[config.mk]
export PLATFORM = asap7
export DESIGN_NAME = alu_program_sequencer
export DESIGN_NICKNAME = d
export VERILOG_FILES = /design/src/rtl/alu_pkg.sv /design/src/rtl/alu_program_sequencer_ram.sv /design/src/rtl/alu_program_sequencer.sv
export SDC_FILE = /design/constraint.sdc
export NUM_CORES = 1
export LEC_CHECK = 0
export BUFFER_PORTS_ARGS = -buffer_cell BUFx2_ASAP7_75t_R
export CELL_PAD_IN_SITES_DETAIL_PLACEMENT = 0
export CELL_PAD_IN_SITES_GLOBAL_PLACEMENT = 1
export CORE_ASPECT_RATIO = 0.6
export CORE_MARGIN = 2
export CORE_UTILIZATION = 40
export CORNER = BC
export DETAILED_ROUTE_END_ITERATION = 6
export PLACE_DENSITY = 0.8
export SYNTH_ARGS = -nofsm -noshare
export SYNTH_HDL_FRONTEND = slang
export SYNTH_SLANG_ARGS = --single-unit
[constraint.sdc]
# times in ps, capacitances in fF
create_clock -name clk -period 345 [get_ports clk]
set_input_delay 17.25 -clock clk [delete_from_list [all_inputs] [get_ports clk]]
set_output_delay 17.25 -clock clk [all_outputs]
set_load 5 [all_outputs]
[src/rtl/alu_pkg.sv]
// alu_pkg: shared ALU op codes, register selects, instruction layout and sequencer states.
package alu_pkg;
    localparam int INSTR_W = 17;

    // Instruction field offsets: [16] load, [15] cin, [14:12] reg_sel, [11:8] op, [7:0] data.
    localparam int F_LOAD   = 16;
    localparam int F_CIN    = 15;
    localparam int F_SEL_LO = 12;
    localparam int F_OP_LO  = 8;
    localparam int F_DATA   = 0;

    localparam logic [3:0] OP_ADD    = 4'h0;
    localparam logic [3:0] OP_SUB    = 4'h1;
    localparam logic [3:0] OP_LSHIFT = 4'h2;
    localparam logic [3:0] OP_RSHIFT = 4'h3;
    localparam logic [3:0] OP_XOR    = 4'h4;
    localparam logic [3:0] OP_CMP    = 4'h5;
    localparam logic [3:0] OP_AND    = 4'h6;
    localparam logic [3:0] OP_NAND   = 4'h7;
    localparam logic [3:0] OP_OR     = 4'h8;
    localparam logic [3:0] OP_NOR    = 4'h9;
    localparam logic [3:0] OP_CPY    = 4'hA;

    localparam logic [2:0] SEL_ACCU = 3'b000;
    localparam logic [2:0] SEL_REG0 = 3'b001;
    localparam logic [2:0] SEL_REG1 = 3'b010;
    localparam logic [2:0] SEL_REG2 = 3'b011;
    localparam logic [2:0] SEL_REG3 = 3'b100;
    localparam logic [2:0] SEL_REG4 = 3'b101;
    localparam logic [2:0] SEL_REG5 = 3'b110;
    localparam logic [2:0] SEL_REG6 = 3'b111;

    typedef struct packed {
        logic       load;
        logic       cin;
        logic [2:0] reg_sel;
        logic [3:0] op;
        logic [7:0] data;
    } instr_t;

    typedef enum logic [1:0] {S_IDLE, S_ISSUE, S_CAPTURE, S_DONE} state_t;
endpackage

[src/rtl/alu_program_sequencer_ram.sv]
// seq_prog_ram: DEPTH x 17 program store, synchronous write, asynchronous read.
//   clk, we/waddr/wdata : write port
//   raddr -> rdata       : combinational read port
module seq_prog_ram
    import alu_pkg::*;
#(
    parameter int DEPTH = 16,
    parameter int AW    = 4
) (
    input  logic               clk,
    input  logic               we,
    input  logic [AW-1:0]      waddr,
    input  logic [INSTR_W-1:0] wdata,
    input  logic [AW-1:0]      raddr,
    output logic [INSTR_W-1:0] rdata
);
    logic [INSTR_W-1:0] mem [DEPTH];

    always_ff @(posedge clk)
        if (we) mem[waddr] <= wdata;

    assign rdata = mem[raddr];
endmodule

[src/rtl/alu_program_sequencer.sv]
// alu_program_sequencer: steps a host-written program through the CPU control port, 2 cycles per instruction.
//   prog_we/prog_addr/prog_data : program RAM write (honoured only in IDLE)
//   start/len                   : run request, sampled in IDLE; busy/done report progress
//   cpu_*                       : registered CPU control outputs and CPU response inputs
//   res_valid/res_data/res_cout/res_index : one strobe per executed instruction
module alu_program_sequencer
    import alu_pkg::*;
#(
    parameter int DEPTH = 16,
    parameter int AW    = 4
) (
    input  logic               clk,
    input  logic               rst,
    input  logic               prog_we,
    input  logic [AW-1:0]      prog_addr,
    input  logic [INSTR_W-1:0] prog_data,
    input  logic               start,
    input  logic [AW:0]        len,
    output logic               busy,
    output logic               done,
    output logic [6:0]         cpu_opcode,
    output logic [7:0]         cpu_data_in,
    output logic               cpu_cin,
    output logic               cpu_load,
    output logic               cpu_ce,
    input  logic [7:0]         cpu_data_out,
    input  logic               cpu_cout,
    output logic               res_valid,
    output logic [7:0]         res_data,
    output logic               res_cout,
    output logic [AW-1:0]      res_index
);
    localparam logic [AW:0] DEPTH_L = (AW+1)'(DEPTH);

    state_t             state, state_n;
    logic [AW-1:0]      pc, pc_n;
    logic [AW:0]        len_q, len_n;
    logic [INSTR_W-1:0] ram_rd;
    instr_t             ins;
    logic               ram_we, last;
    logic               busy_n, done_n, ce_n, load_n, cin_n, res_valid_n, res_cout_n;
    logic [6:0]         opcode_n;
    logic [7:0]         data_in_n, res_data_n;
    logic [AW-1:0]      res_index_n;

    assign ram_we = prog_we && state == S_IDLE;

    seq_prog_ram #(.DEPTH(DEPTH), .AW(AW)) u_ram (
        .clk   (clk),
        .we    (ram_we),
        .waddr (prog_addr),
        .wdata (prog_data),
        .raddr (pc_n),
        .rdata (ram_rd)
    );

    // Outputs are registered at the edge entering ISSUE, so a word written on that same edge
    // is forwarded straight from the write port.
    assign ins  = instr_t'((ram_we && prog_addr == pc_n) ? prog_data : ram_rd);
    assign last = {1'b0, pc} == len_q - 1'b1;

    always_ff @(posedge clk) begin
        if (rst) begin
            state       <= S_IDLE;
            pc          <= '0;
            len_q       <= '0;
            busy        <= 1'b0;
            done        <= 1'b0;
            cpu_ce      <= 1'b0;
            cpu_load    <= 1'b0;
            cpu_cin     <= 1'b0;
            cpu_opcode  <= '0;
            cpu_data_in <= '0;
            res_valid   <= 1'b0;
            res_data    <= '0;
            res_cout    <= 1'b0;
            res_index   <= '0;
        end else begin
            state       <= state_n;
            pc          <= pc_n;
            len_q       <= len_n;
            busy        <= busy_n;
            done        <= done_n;
            cpu_ce      <= ce_n;
            cpu_load    <= load_n;
            cpu_cin     <= cin_n;
            cpu_opcode  <= opcode_n;
            cpu_data_in <= data_in_n;
            res_valid   <= res_valid_n;
            res_data    <= res_data_n;
            res_cout    <= res_cout_n;
            res_index   <= res_index_n;
        end
    end

    always_comb begin
        state_n = state;
        pc_n    = pc;
        len_n   = len_q;
        case (state)
            S_IDLE: if (start) begin
                state_n = (len == '0) ? S_DONE : S_ISSUE;
                pc_n    = '0;
                len_n   = (len > DEPTH_L) ? DEPTH_L : len;
            end
            S_ISSUE:   state_n = S_CAPTURE;
            S_CAPTURE: begin
                state_n = last ? S_DONE : S_ISSUE;
                pc_n    = last ? pc : pc + 1'b1;
            end
            default:   state_n = S_IDLE;
        endcase
    end

    // Next values for the output registers; CAPTURE holds the ISSUE control word with ce low.
    always_comb begin
        busy_n      = state_n != S_IDLE;
        done_n      = state_n == S_DONE;
        ce_n        = state_n == S_ISSUE;
        load_n      = ce_n ? ins.load : (state_n == S_CAPTURE) ? cpu_load : 1'b0;
        cin_n       = ce_n ? ins.cin : (state_n == S_CAPTURE) ? cpu_cin : 1'b0;
        opcode_n    = ce_n ? {ins.reg_sel, ins.op} : (state_n == S_CAPTURE) ? cpu_opcode : '0;
        data_in_n   = ce_n ? ins.data : (state_n == S_CAPTURE) ? cpu_data_in : '0;
        res_valid_n = state == S_CAPTURE;
        res_data_n  = res_valid_n ? cpu_data_out : res_data;
        res_cout_n  = res_valid_n ? cpu_cout : res_cout;
        res_index_n = res_valid_n ? pc : res_index;
    end
endmodule

==> flow_metrics.tcl, run 1 <==
set metrics [dict create \
    p_leak_uw 0.152 \
    htree_levels 1 \
    seq_area_frac_synth 0.402 \
    dr.pass1.iters 4 \
    fmax_mhz 2950 \
    syn-num-nets 1769 \
    vdd_ir_drop_max_mv 5.80 \
    portBuffers 72 \
    synth-warning-count 1 \
    drc_errors 0 \
    clockBufferDepth 3 \
    wl_um 5870 \
    drive_gt1_frac 0.368 \
    p_per_area_mw_per_mm2 17500 \
    pin_count 73 \
    hold_ws_ps 0.123 \
    synth_top_area_cell "DFFHQNx1" \
    setup_tns_ps 0 \
    fin_nets 1815 \
    switching_share 0.273 \
    min_period_over_period 0.983 \
    yosysMostFrequentCell "DFFHQNx1" \
    grt_use_m3 0.147 \
    wl_per_cell_um 3.00 \
    antenna_left 0 \
    first_iter_violations 375 \
    crit_type "register to register" \
    finalPower_uw 4280 \
    use_m4 0.0352 \
    placed_cells 1845 \
    p_int_uw 3110 \
    maxCapViolations 0 \
    place.gp.congestion 0.578 \
    grt_max_degree 55 \
    endpoint_kind "register" \
    arrival_ps 395 \
    path_max_fanout 46 \
    busiest_layer "M2" \
    postCtsSetupBuffers 0 \
    synth_commonest_cells "DFFHQNx1 (317), AO21x1 (193), BUFx2 (183), OA21x2 (182)" \
    cts_buffers 16 \
    start_util 0.406 \
    synth_area_leaders "DFFHQNx1 (40%), OA21x2 (8.1%), AO21x1 (7.3%), BUFx2 (5.8%), NAND2x1 (5.6%)" \
    synth_top_area_share 0.402 \
    clkPwrFrac 0.226 \
    die_x_um 35.0 \
    min_period_ps 339 \
    viasPerCell 8.68 \
    grt_pass1_wl_um 8610 \
    coreArea_um2 567 \
    m2_usage 0.226 \
    avgSynthCellArea_um2 0.133 \
    synthCells 1730 \
    max_slew.worst_pin.slew_ps 168 \
    cts.clk_slew.worst_paths_ps 18 \
    die-area_um2 789 \
    finalInstanceArea_um2 245 \
    async_flop_share 0 \
    vias 16974 \
    dieHeight_um 22.6 \
    grtUsageTotal 0.0855 \
    clock_skew_ps 8.14 \
    cts.sinks 317 \
    combPwrFrac 0.263 \
    cts_tree "built" \
    max_slew_margin 0.474 \
    status "finished clean" \
    synthFlopType "DFFHQNx1" \
    synth_area_um2 230 \
    drv_slew 0 \
    final_hold_viol_count 0 \
    power.switching_uw 1170 \
    antenna_cells 0 \
    grt_pass1_vias 14358 \
    hpwl_um 3820 \
    worstSetupStartpointType "register" \
    area_growth_pct 6.48 \
    synth_cell_types 37 \
    clk_latency_ps 68 \
    cts_root_buffer "BUFx8" \
    worstHoldPathType "input pin to register" \
    grt-ovfl-total 0 \
    cp.required_ps 400 \
    synth_seq_cells 317 \
    row_count 68 \
    place_area_um2 232 \
    rsz0062_at_grt "false" \
    layoutNonFillerInstCount 1955 \
    setup_violations 0 \
    power_frac_seq 0.510 \
]
cell type report:
class                           instances  area, um^2
Multi-Input combinational cell       1160         120
Sequential cell                       317        92.5
Tap cell                              171        4.99
Inverter                               51        2.23
Clock inverter                          4       0.627
Fill cell                            2537         322
Clock buffer                           22        5.74
Timing Repair Buffer                  230        19.2
power by group through the flow:
| stage | combinational, uW | clock [uW] | sequential [uW] |
|---|---|---|---|
| finish | 1130 | 969 | 2180 |
| global route | 1170 | 1000 | 2200 |
| CTS | 1120 | 967 | 2190 |
| global placement | 1080 | 0 | 2230 |
| floorplan | 1010 | 0 | 2200 |
| detailed placement | 1090 | 0 | 2230 |
through the flow:
step / worst slack (ps) / util
global route: 1.15 / 0.432
finish: 5.84 / 0.432
CTS: 7.64 / 0.432
global placement: 8.10 / 0.410
floorplan: 31.7 / -
detailed placement: 6.00 / 0.410
metal layers:
metal | wire (um) | vias up
M7 | 0 | -
M6 | 4 | 0
M5 | 128 | 8
M4 | 889 | 144
M3 | 2400 | 1277
M2 | 2450 | 9358
M1 | - | 6187
critical path: stages (launching register included):
cell and delay [ps]:
DFFHQNx1 52, OR2x2 21, AOI211x1 20, OR3x1 34, AO21x2 28, BUFx6f 22
OA211x2 44, AO21x1 16, OA211x2 22, AOI221x1 19, OA31x2 27
final timing paths:
kind / from / endpoint / depth (start not counted) / slack [ps]
max: len_q[3] / cpu_data_in[3] / 10 / 6
min: prog_data[16] / u_ram.mem[10][16] / 3 / 0.1
max reg2reg: len_q[3] / cpu_data_in[3] / 10 / 6
min reg2reg: u_ram.mem[0][2] / u_ram.mem[0][2] / 2 / 45
state kept, by name, summed over array words and instances (netlist names):
signal	cells
u_ram.mem	272
cpu_data_in	8
res_data	8
cpu_opcode	7
len_q	5
pc	4
res_index	4
state	2
busy	1
cpu_ce	1
cpu_cin	1
cpu_load	1
done	1
res_cout	1
res_valid	1
timing repair:
| action | in CTS | in global routing |
|---|---|---|
| hold buffers | 85 | 0 |
| gates resized for setup | 0 | 7 |
| endpoints found under the hold margin | 290 | 0 |
| endpoints found under the setup margin | 0 | 5 |
layout by cell type, fill, tap and decap left out, types with 2 or more instances in the layout:
cell type,n
OR3x1,36
AND4x1,24
OAI21x1,21
AOI211x1,18
BUFx8,4
NAND2x1,147
BUFx12,2
OR4x1,104
BUFx16f,14
OA21x2,182
OA211x2,103
XNOR2x2,2
DFFHQNx1,314
DFFHQNx2,3
BUFx4f,2
NOR2x1,146
BUFx2,159
AND2x2,60
INVx1,51
BUFx6f,22
BUFx3,49
AO221x1,17
AND3x1,31
NOR3x1,2
OR2x2,8
INVx3,3
AO21x1,193
AOI221x1,17
OA31x2,34
AND5x1,3
logic make-up (layout without fill, tap and decap cells):
family,count (synthesis),count (layout),share of synthesized area
simple gates,568,568,0.226
compound gates,588,588,0.291
buf+inv,253,307,0.0783
flops,317,317,0.402
xor+xnor,4,4,0.00285
Power figures use the tool's default switching activity.
==> run 2, diff against run 1 <==
Settings changed: PLACE_DENSITY 0.8 to 0.72.
Clock period 345 ps to 300 ps, I/O delays scaled along.
==> run 2 against run 1 <==
The run now ends with negative hold slack, negative setup slack unresolved. Sequential cell count unchanged. Hold slack got worse by 1.3 ps. Critical path depth did not move. Total power up 17%. Die area is the same. Sequential power grew 16%. Routed wire length is 8.8% higher. Largest cell class unchanged. Largest power group unchanged.
==> flow_metrics.tcl, run 2 (same netlist as run 1, synthesis figures left out) <==
set metrics [dict create \
    fin_nets 1885 \
    coreArea_um2 567 \
    layout_setup_ws_ps -21.4 \
    antenna_cells 0 \
    antenna_left 0 \
    max_slew_margin 0.642 \
    arrival_ps 380 \
    combPwrFrac 0.271 \
    reg2reg_depth 10 \
    p_per_area_mw_per_mm2 19600 \
    path_max_fanout 35 \
    start_util 0.406 \
    hold_end "u_ram.mem[3][13]" \
    power_frac_seq 0.505 \
    hold_ws_ps -1.14 \
    vias 17310 \
    final.fill_count 2661 \
    drc_errors 0 \
    viasPerCell 8.55 \
    hpwl_um 4000 \
    reg2reg_to "cpu_data_in[1]" \
    grt_max_degree 36 \
    r2r-start "len_q[2]" \
    row_count 68 \
    cp.required_ps 358 \
    place.gp.congestion 0.587 \
    portBuffers 72 \
    die-area_um2 789 \
    maxCapViolations 0 \
    switching_share 0.271 \
    grt_pass1_vias 14557 \
    multiInputGateArea_um2 120 \
    dr.pass1.iters 6 \
    clk_latency_ps 68 \
    crit_type "register to register" \
    cts_buffers 16 \
    grtUsageTotal 0.0921 \
    clkPwrFrac 0.224 \
    setup_violations 17 \
    layoutNonFillerInstCount 2025 \
    final_hold_viol_count 3 \
    clock_skew_ps 8.13 \
    wl_um 6390 \
    seqCellArea_um2 92.5 \
    placed_cells 1879 \
    dieHeight_um 22.6 \
    clockBufferDepth 3 \
    worstSetupStartpointType "register" \
    grt-ovfl-total 0 \
    min_period_ps 321 \
    fmax_mhz 3110 \
    final_common_cell "DFFHQNx1" \
    min-delay-start "prog_data[13]" \
    vdd_ir_drop_max_mv 6.47 \
    rsz0062_at_grt "true" \
    htree_levels 1 \
    regMostFlops "u_ram.mem" \
    max_slew.worst_pin.slew_ps 114 \
    drv_slew 0 \
    cts_tree "built" \
    power.switching_uw 1350 \
    p_leak_uw 0.165 \
    reg2reg_setup_slack_ps -21 \
    worstHoldPathType "input pin to register" \
    violations "negative hold slack, negative setup slack" \
    cts.sinks 317 \
    wl_per_cell_um 3.16 \
    endpoint_kind "register" \
    area_growth_pct 10.7 \
    cts_root_buffer "BUFx8" \
    status "finished with violations" \
    finalInstanceArea_um2 255 \
    grt_pass1_wl_um 9090 \
    first_iter_violations 374 \
    hold_depth 4 \
    reg.largest.list "u_ram.mem: 272 flops, cpu_data_in: 8 flops, res_data: 8 flops" \
    place_area_um2 237 \
    p_int_uw 3630 \
    cts.clk_slew.worst_paths_ps 16 \
    min_period_over_period 1.07 \
    die_x_um 35.0 \
    utilization 0.449 \
    pin_count 73 \
    largest_register_ffs 272 \
    layout_common_cells "DFFHQNx1 (315), AO21x1 (193), OA21x2 (183), BUFx2 (167), NAND2x1 (147)" \
    drive_gt1_frac 0.392 \
]
-- run 2: changes by cell type in the layout (fill, tap and decap cells not counted), moves of 3 or more --
cell / previous run / this run
BUFx3: 49 / 63
BUFx12f: 0 / 9
BUFx4f: 2 / 8
BUFx2: 159 / 167
INVx3: 3 / 0
BUFx6f: 22 / 58
-- run 2: metrics by stage --
stage | total power, uW | hold WS, ps | setup slack (ps) | setup TNS [ps]
finish | 4990 | -1.14 | -21.4 | -303
global route | 5100 | 1.85 | -25.9 | -393
CTS | 4970 | 0.598 | -18.2 | -261
detailed placement | 3840 | 30.0 | -21.2 | -303
global placement | 3840 | 29.8 | -21.2 | -290
floorplan | 3690 | 14.9 | -9.70 | -97.9
-- run 2: worst max-delay path, stage by stage, from the launching register on --
cell	delay (ps)
DFFHQNx2	49
AND3x2	28
AND4x1	28
NOR3x1	15
OA21x2	26
AND2x4	21
BUFx6f	22
OR4x1	33
OA211x2	28
AOI211x1	13
OA31x2	26
-- run 2: cell type report --
class	instances	share of cell area
clock inverters	1	0.000401
multi-input cells	1161	0.471
clock buffers	25	0.0238
repair buffers	299	0.113
inverters	51	0.00876
well taps	171	0.0196
flip-flops and latches	317	0.363
-- run 2: worst max-delay path by stage --
stage                   from              to  slack (ps)  cells past startpoint
floorplan              pc[1]  cpu_data_in[4]         -10                     12
global placement    len_q[2]         cpu_cin         -21                     12
detailed placement  len_q[2]  cpu_data_in[7]         -21                     12
CTS                 len_q[2]  cpu_data_in[7]         -18                     10
global route        len_q[1]  cpu_data_in[0]         -26                     11
finish              len_q[2]  cpu_data_in[1]         -21                     10
-- run 2: power by group through the flow --
stage / Clock (uW) / Combinational [uW] / Sequential [uW]
after global routing: 1160 / 1410 / 2540
after CTS: 1120 / 1340 / 2520
final: 1120 / 1350 / 2520
after global placement: 0 / 1260 / 2570
after floorplan: 0 / 1160 / 2530
after detailed placement: 0 / 1270 / 2570
-- run 2: metal layers --
| metal | part of all wire | routed length, um | GRT usage | up-vias |
|---|---|---|---|---|
| M1 | - | - | - | 6328 |
| M2 | 0.44 | 2790 | 0.249 | 9660 |
| M3 | 0.41 | 2620 | 0.162 | 1221 |
| M4 | 0.14 | 882 | 0.0308 | 97 |
| M5 | 0.015 | 99 | 0.00777 | 4 |
| M6 | 0.00063 | 4 | 0 | 0 |
| M7 | 0 | 0 | 0 | - |
-- run 2: what timing repair did --
action                     4_1_cts  5_1_grt
hold endpoints to repair       290        1
gates resized for setup         37       20
setup endpoints to repair       17       17
setup buffers                    8        5
pin swaps                       29       52
hold buffers                    91        1
gates cloned                    11        5
==> run 3, diff against run 2 <==
Settings changed: ABC_AREA set to 1, PLACE_DENSITY 0.72 to 0.7.
Clock period 300 ps to 380 ps, I/O delays scaled along.
==> run 3 against run 2 <==
The flow now finishes without violations. Sequential share of layout area shrank 1.6 points. Global-route usage shrank 1.4 points. Area after synthesis is 5.9% higher. Cell count increased by 18%. Sequential power is 27% lower. Utilization shrank 0.55 points. Routed wire length shrank 15%. Hold slack better by 4.9 ps. Die area up 5.0%. First-iteration DRC count decreased by 32%. Clock skew fell by 0.68 ps. Clock power is 17% lower.
==> flow_metrics.tcl, run 3 <==
set metrics [dict create \
    status "finished clean" \
    synth_top_area_share 0.380 \
    start_util 0.406 \
    synth_area_leaders "DFFHQNx1 (38%), NAND2x1 (12%), NOR2x1 (11%), AO21x1 (8.0%), OAI21x1 (7.8%)" \
    reg2reg_setup_slack_ps 17 \
    endpoint_kind "register" \
    grt-ovfl-total 0 \
    p_leak_uw 0.160 \
    largest_register_ffs 272 \
    synth_area_um2 244 \
    rsz0062_at_grt "false" \
    m2Wirelength_um 2500 \
    max_slew_margin 0.492 \
    min-delay-start "prog_data[11]" \
    setup_tns_ps 0 \
    worstPathCellList "NAND3x2 -> OAI21x1 -> NOR2x1 -> NOR2x1 -> OAI21x1 -> NAND2x1 -> NAND2x2 -> BUFx6f -> BUFx6f -> NOR2x1 -> OAI21x1 -> NOR2x1 -> OAI21x1 -> OAI21x1 -> AOI21x1" \
    antenna_left 0 \
    placed_cells 2243 \
    row_count 70 \
    async_flop_share 0 \
    crit_type "register to register" \
    worst_path_max_delay_cell "DFFHQNx1" \
    vias 16728 \
    min_period_over_period 0.955 \
    htree_levels 1 \
    layout_common_cells "NAND2x1 (321), DFFHQNx1 (317), INVx1 (307), NOR2x1 (302), AO21x1 (224)" \
    synth_top_area_cell "DFFHQNx1" \
    cp.required_ps 434 \
    synthCells 2072 \
    antenna_cells 0 \
    viasPerCell 6.97 \
    drc_errors 0 \
    first_iter_violations 255 \
    reg2reg_to "cpu_opcode[1]" \
    fmax_mhz 2760 \
    fin_nets 2252 \
    synthFlopType "DFFHQNx1" \
    final_common_cell "NAND2x1" \
    synth-warning-count 1 \
    path_max_fanout 21 \
    min_period_ps 363 \
    place.gp.congestion 0.558 \
    drive_gt1_frac 0.179 \
    synth_commonest_cells "NAND2x1 (324), DFFHQNx1 (317), INVx1 (308), NOR2x1 (302), AO21x1 (224)" \
    regMostFlops "u_ram.mem" \
    synth_cell_types 29 \
    worstHoldPathType "input pin to register" \
    grt_max_degree 39 \
    seq_area_frac_synth 0.380 \
    cts_tree "built" \
    cts.sinks 317 \
    dr.pass1.iters 3 \
    pin_count 73 \
    setup_violations 0 \
    avgSynthCellArea_um2 0.118 \
    crit_top_cell "OAI21x1" \
    hold_end "u_ram.mem[5][11]" \
    p_per_area_mw_per_mm2 14400 \
    grt_pass1_vias 15213 \
    reg2reg_depth 15 \
    utilization 0.444 \
    clockBufferDepth 3 \
    finalPower_uw 3820 \
    yosysMostFrequentCell "NAND2x1" \
    arrival_ps 417 \
    r2r-start "len_q[1]" \
    hpwl_um 3690 \
    hold_depth 5 \
    grtUsageTotal 0.0786 \
    dieHeight_um 23.1 \
    synth_seq_cells 317 \
    reg.largest.list "u_ram.mem: 272 flops, cpu_data_in: 8 flops, res_data: 8 flops" \
    wl_per_cell_um 2.27 \
    clock_skew_ps 7.45 \
    area_growth_pct 9.33 \
    worstSetupStartpointType "register" \
    cts_buffers 17 \
    die-area_um2 829 \
    clk_latency_ps 70 \
    maxCapViolations 0 \
    final_hold_viol_count 0 \
    layoutNonFillerInstCount 2399 \
    cts.clk_slew.worst_paths_ps 17 \
    grt_pass1_wl_um 8390 \
    drv_slew 0 \
    syn-num-nets 2111 \
    route.m3.wl_um 2490 \
    vdd_ir_drop_max_mv 5.66 \
    portBuffers 72 \
    coreArea_um2 600 \
    wl_m4_um 349 \
    wl_um 5440 \
    die_x_um 35.9 \
    cts_root_buffer "BUFx8" \
    max_slew.worst_pin.slew_ps 162 \
    slowest_delay_ps 61 \
    postCtsSetupBuffers 0 \
]
==> run 3: area by class of cell <==
type / count / area [um^2]
multi-input combinational: 1303 / 126
fill: 3116 / 334
clock buffer: 25 / 6.18
sequential: 317 / 92.4
inverter: 311 / 13.7
clock inverter: 4 / 0.758
tap: 176 / 5.13
timing repair buffer: 263 / 21.7
==> run 3: cells by family after synthesis <==
| family | synth area share |
|---|---|
| AOI/OAI and AO/OA | 0.265 |
| xor gates and xnor gates | 0.00539 |
| buffers and inverters | 0.102 |
| DFF | 0.380 |
| and+or+nand+nor | 0.248 |
==> run 3: stage by stage <==
stage          area, um^2  worst slack (ps)  hold WS [ps]
6_report              266              17.2          3.81
3_5_place_dp          250              30.6          36.3
4_1_cts               266              27.0         0.162
2_1_floorplan         244              76.0          24.6
5_1_grt               266              5.81         0.349
3_3_place_gp          250              32.8          36.1
==> run 3: timing repair <==
item,CTS,global route
resized for setup,0,0
hold buffers,127,0
hold endpoints to repair,87,0
==> run 3: worst max-delay path: cells and delay by family, from the launching register on <==
kind	cells	cell delay, ps
simple gates	7	130
compound gates	6	84
flops	1	61
buf+inv	2	46
==> run 3: worst max-delay path by stage <==
| stage | endpoint | from | cells after the start | slack [ps] |
|---|---|---|---|---|
| detailed placement | cpu_data_in[0] | len_q[1] | 14 | 31 |
| global route | cpu_load | len_q[1] | 14 | 6 |
| global placement | cpu_data_in[0] | len_q[1] | 14 | 33 |
| floorplan | cpu_data_in[3] | pc[1] | 15 | 76 |
| finish | cpu_opcode[1] | len_q[1] | 15 | 17 |
| CTS | cpu_data_in[0] | len_q[1] | 14 | 27 |
==> run 3: per-layer routing <==
layer	part of all wire	track usage	vias to the layer above
M1	-	-	6710
M2	0.46	0.204	9340
M3	0.46	0.152	600
M4	0.064	0.0154	78
M5	0.017	0.00938	0
M6	0	0	0
M7	0	0	-
==> run 3: power by group <==
| group | leakage (uW) | switching [uW] | internal (uW) | total (uW) |
|---|---|---|---|---|
| combinational | 0.104 | 577 | 461 | 1040 |
| sequential | 0.0496 | 113 | 1740 | 1850 |
| clock | 0.00653 | 475 | 460 | 935 |
| total | 0.160 | 1160 | 2660 | 3820 |
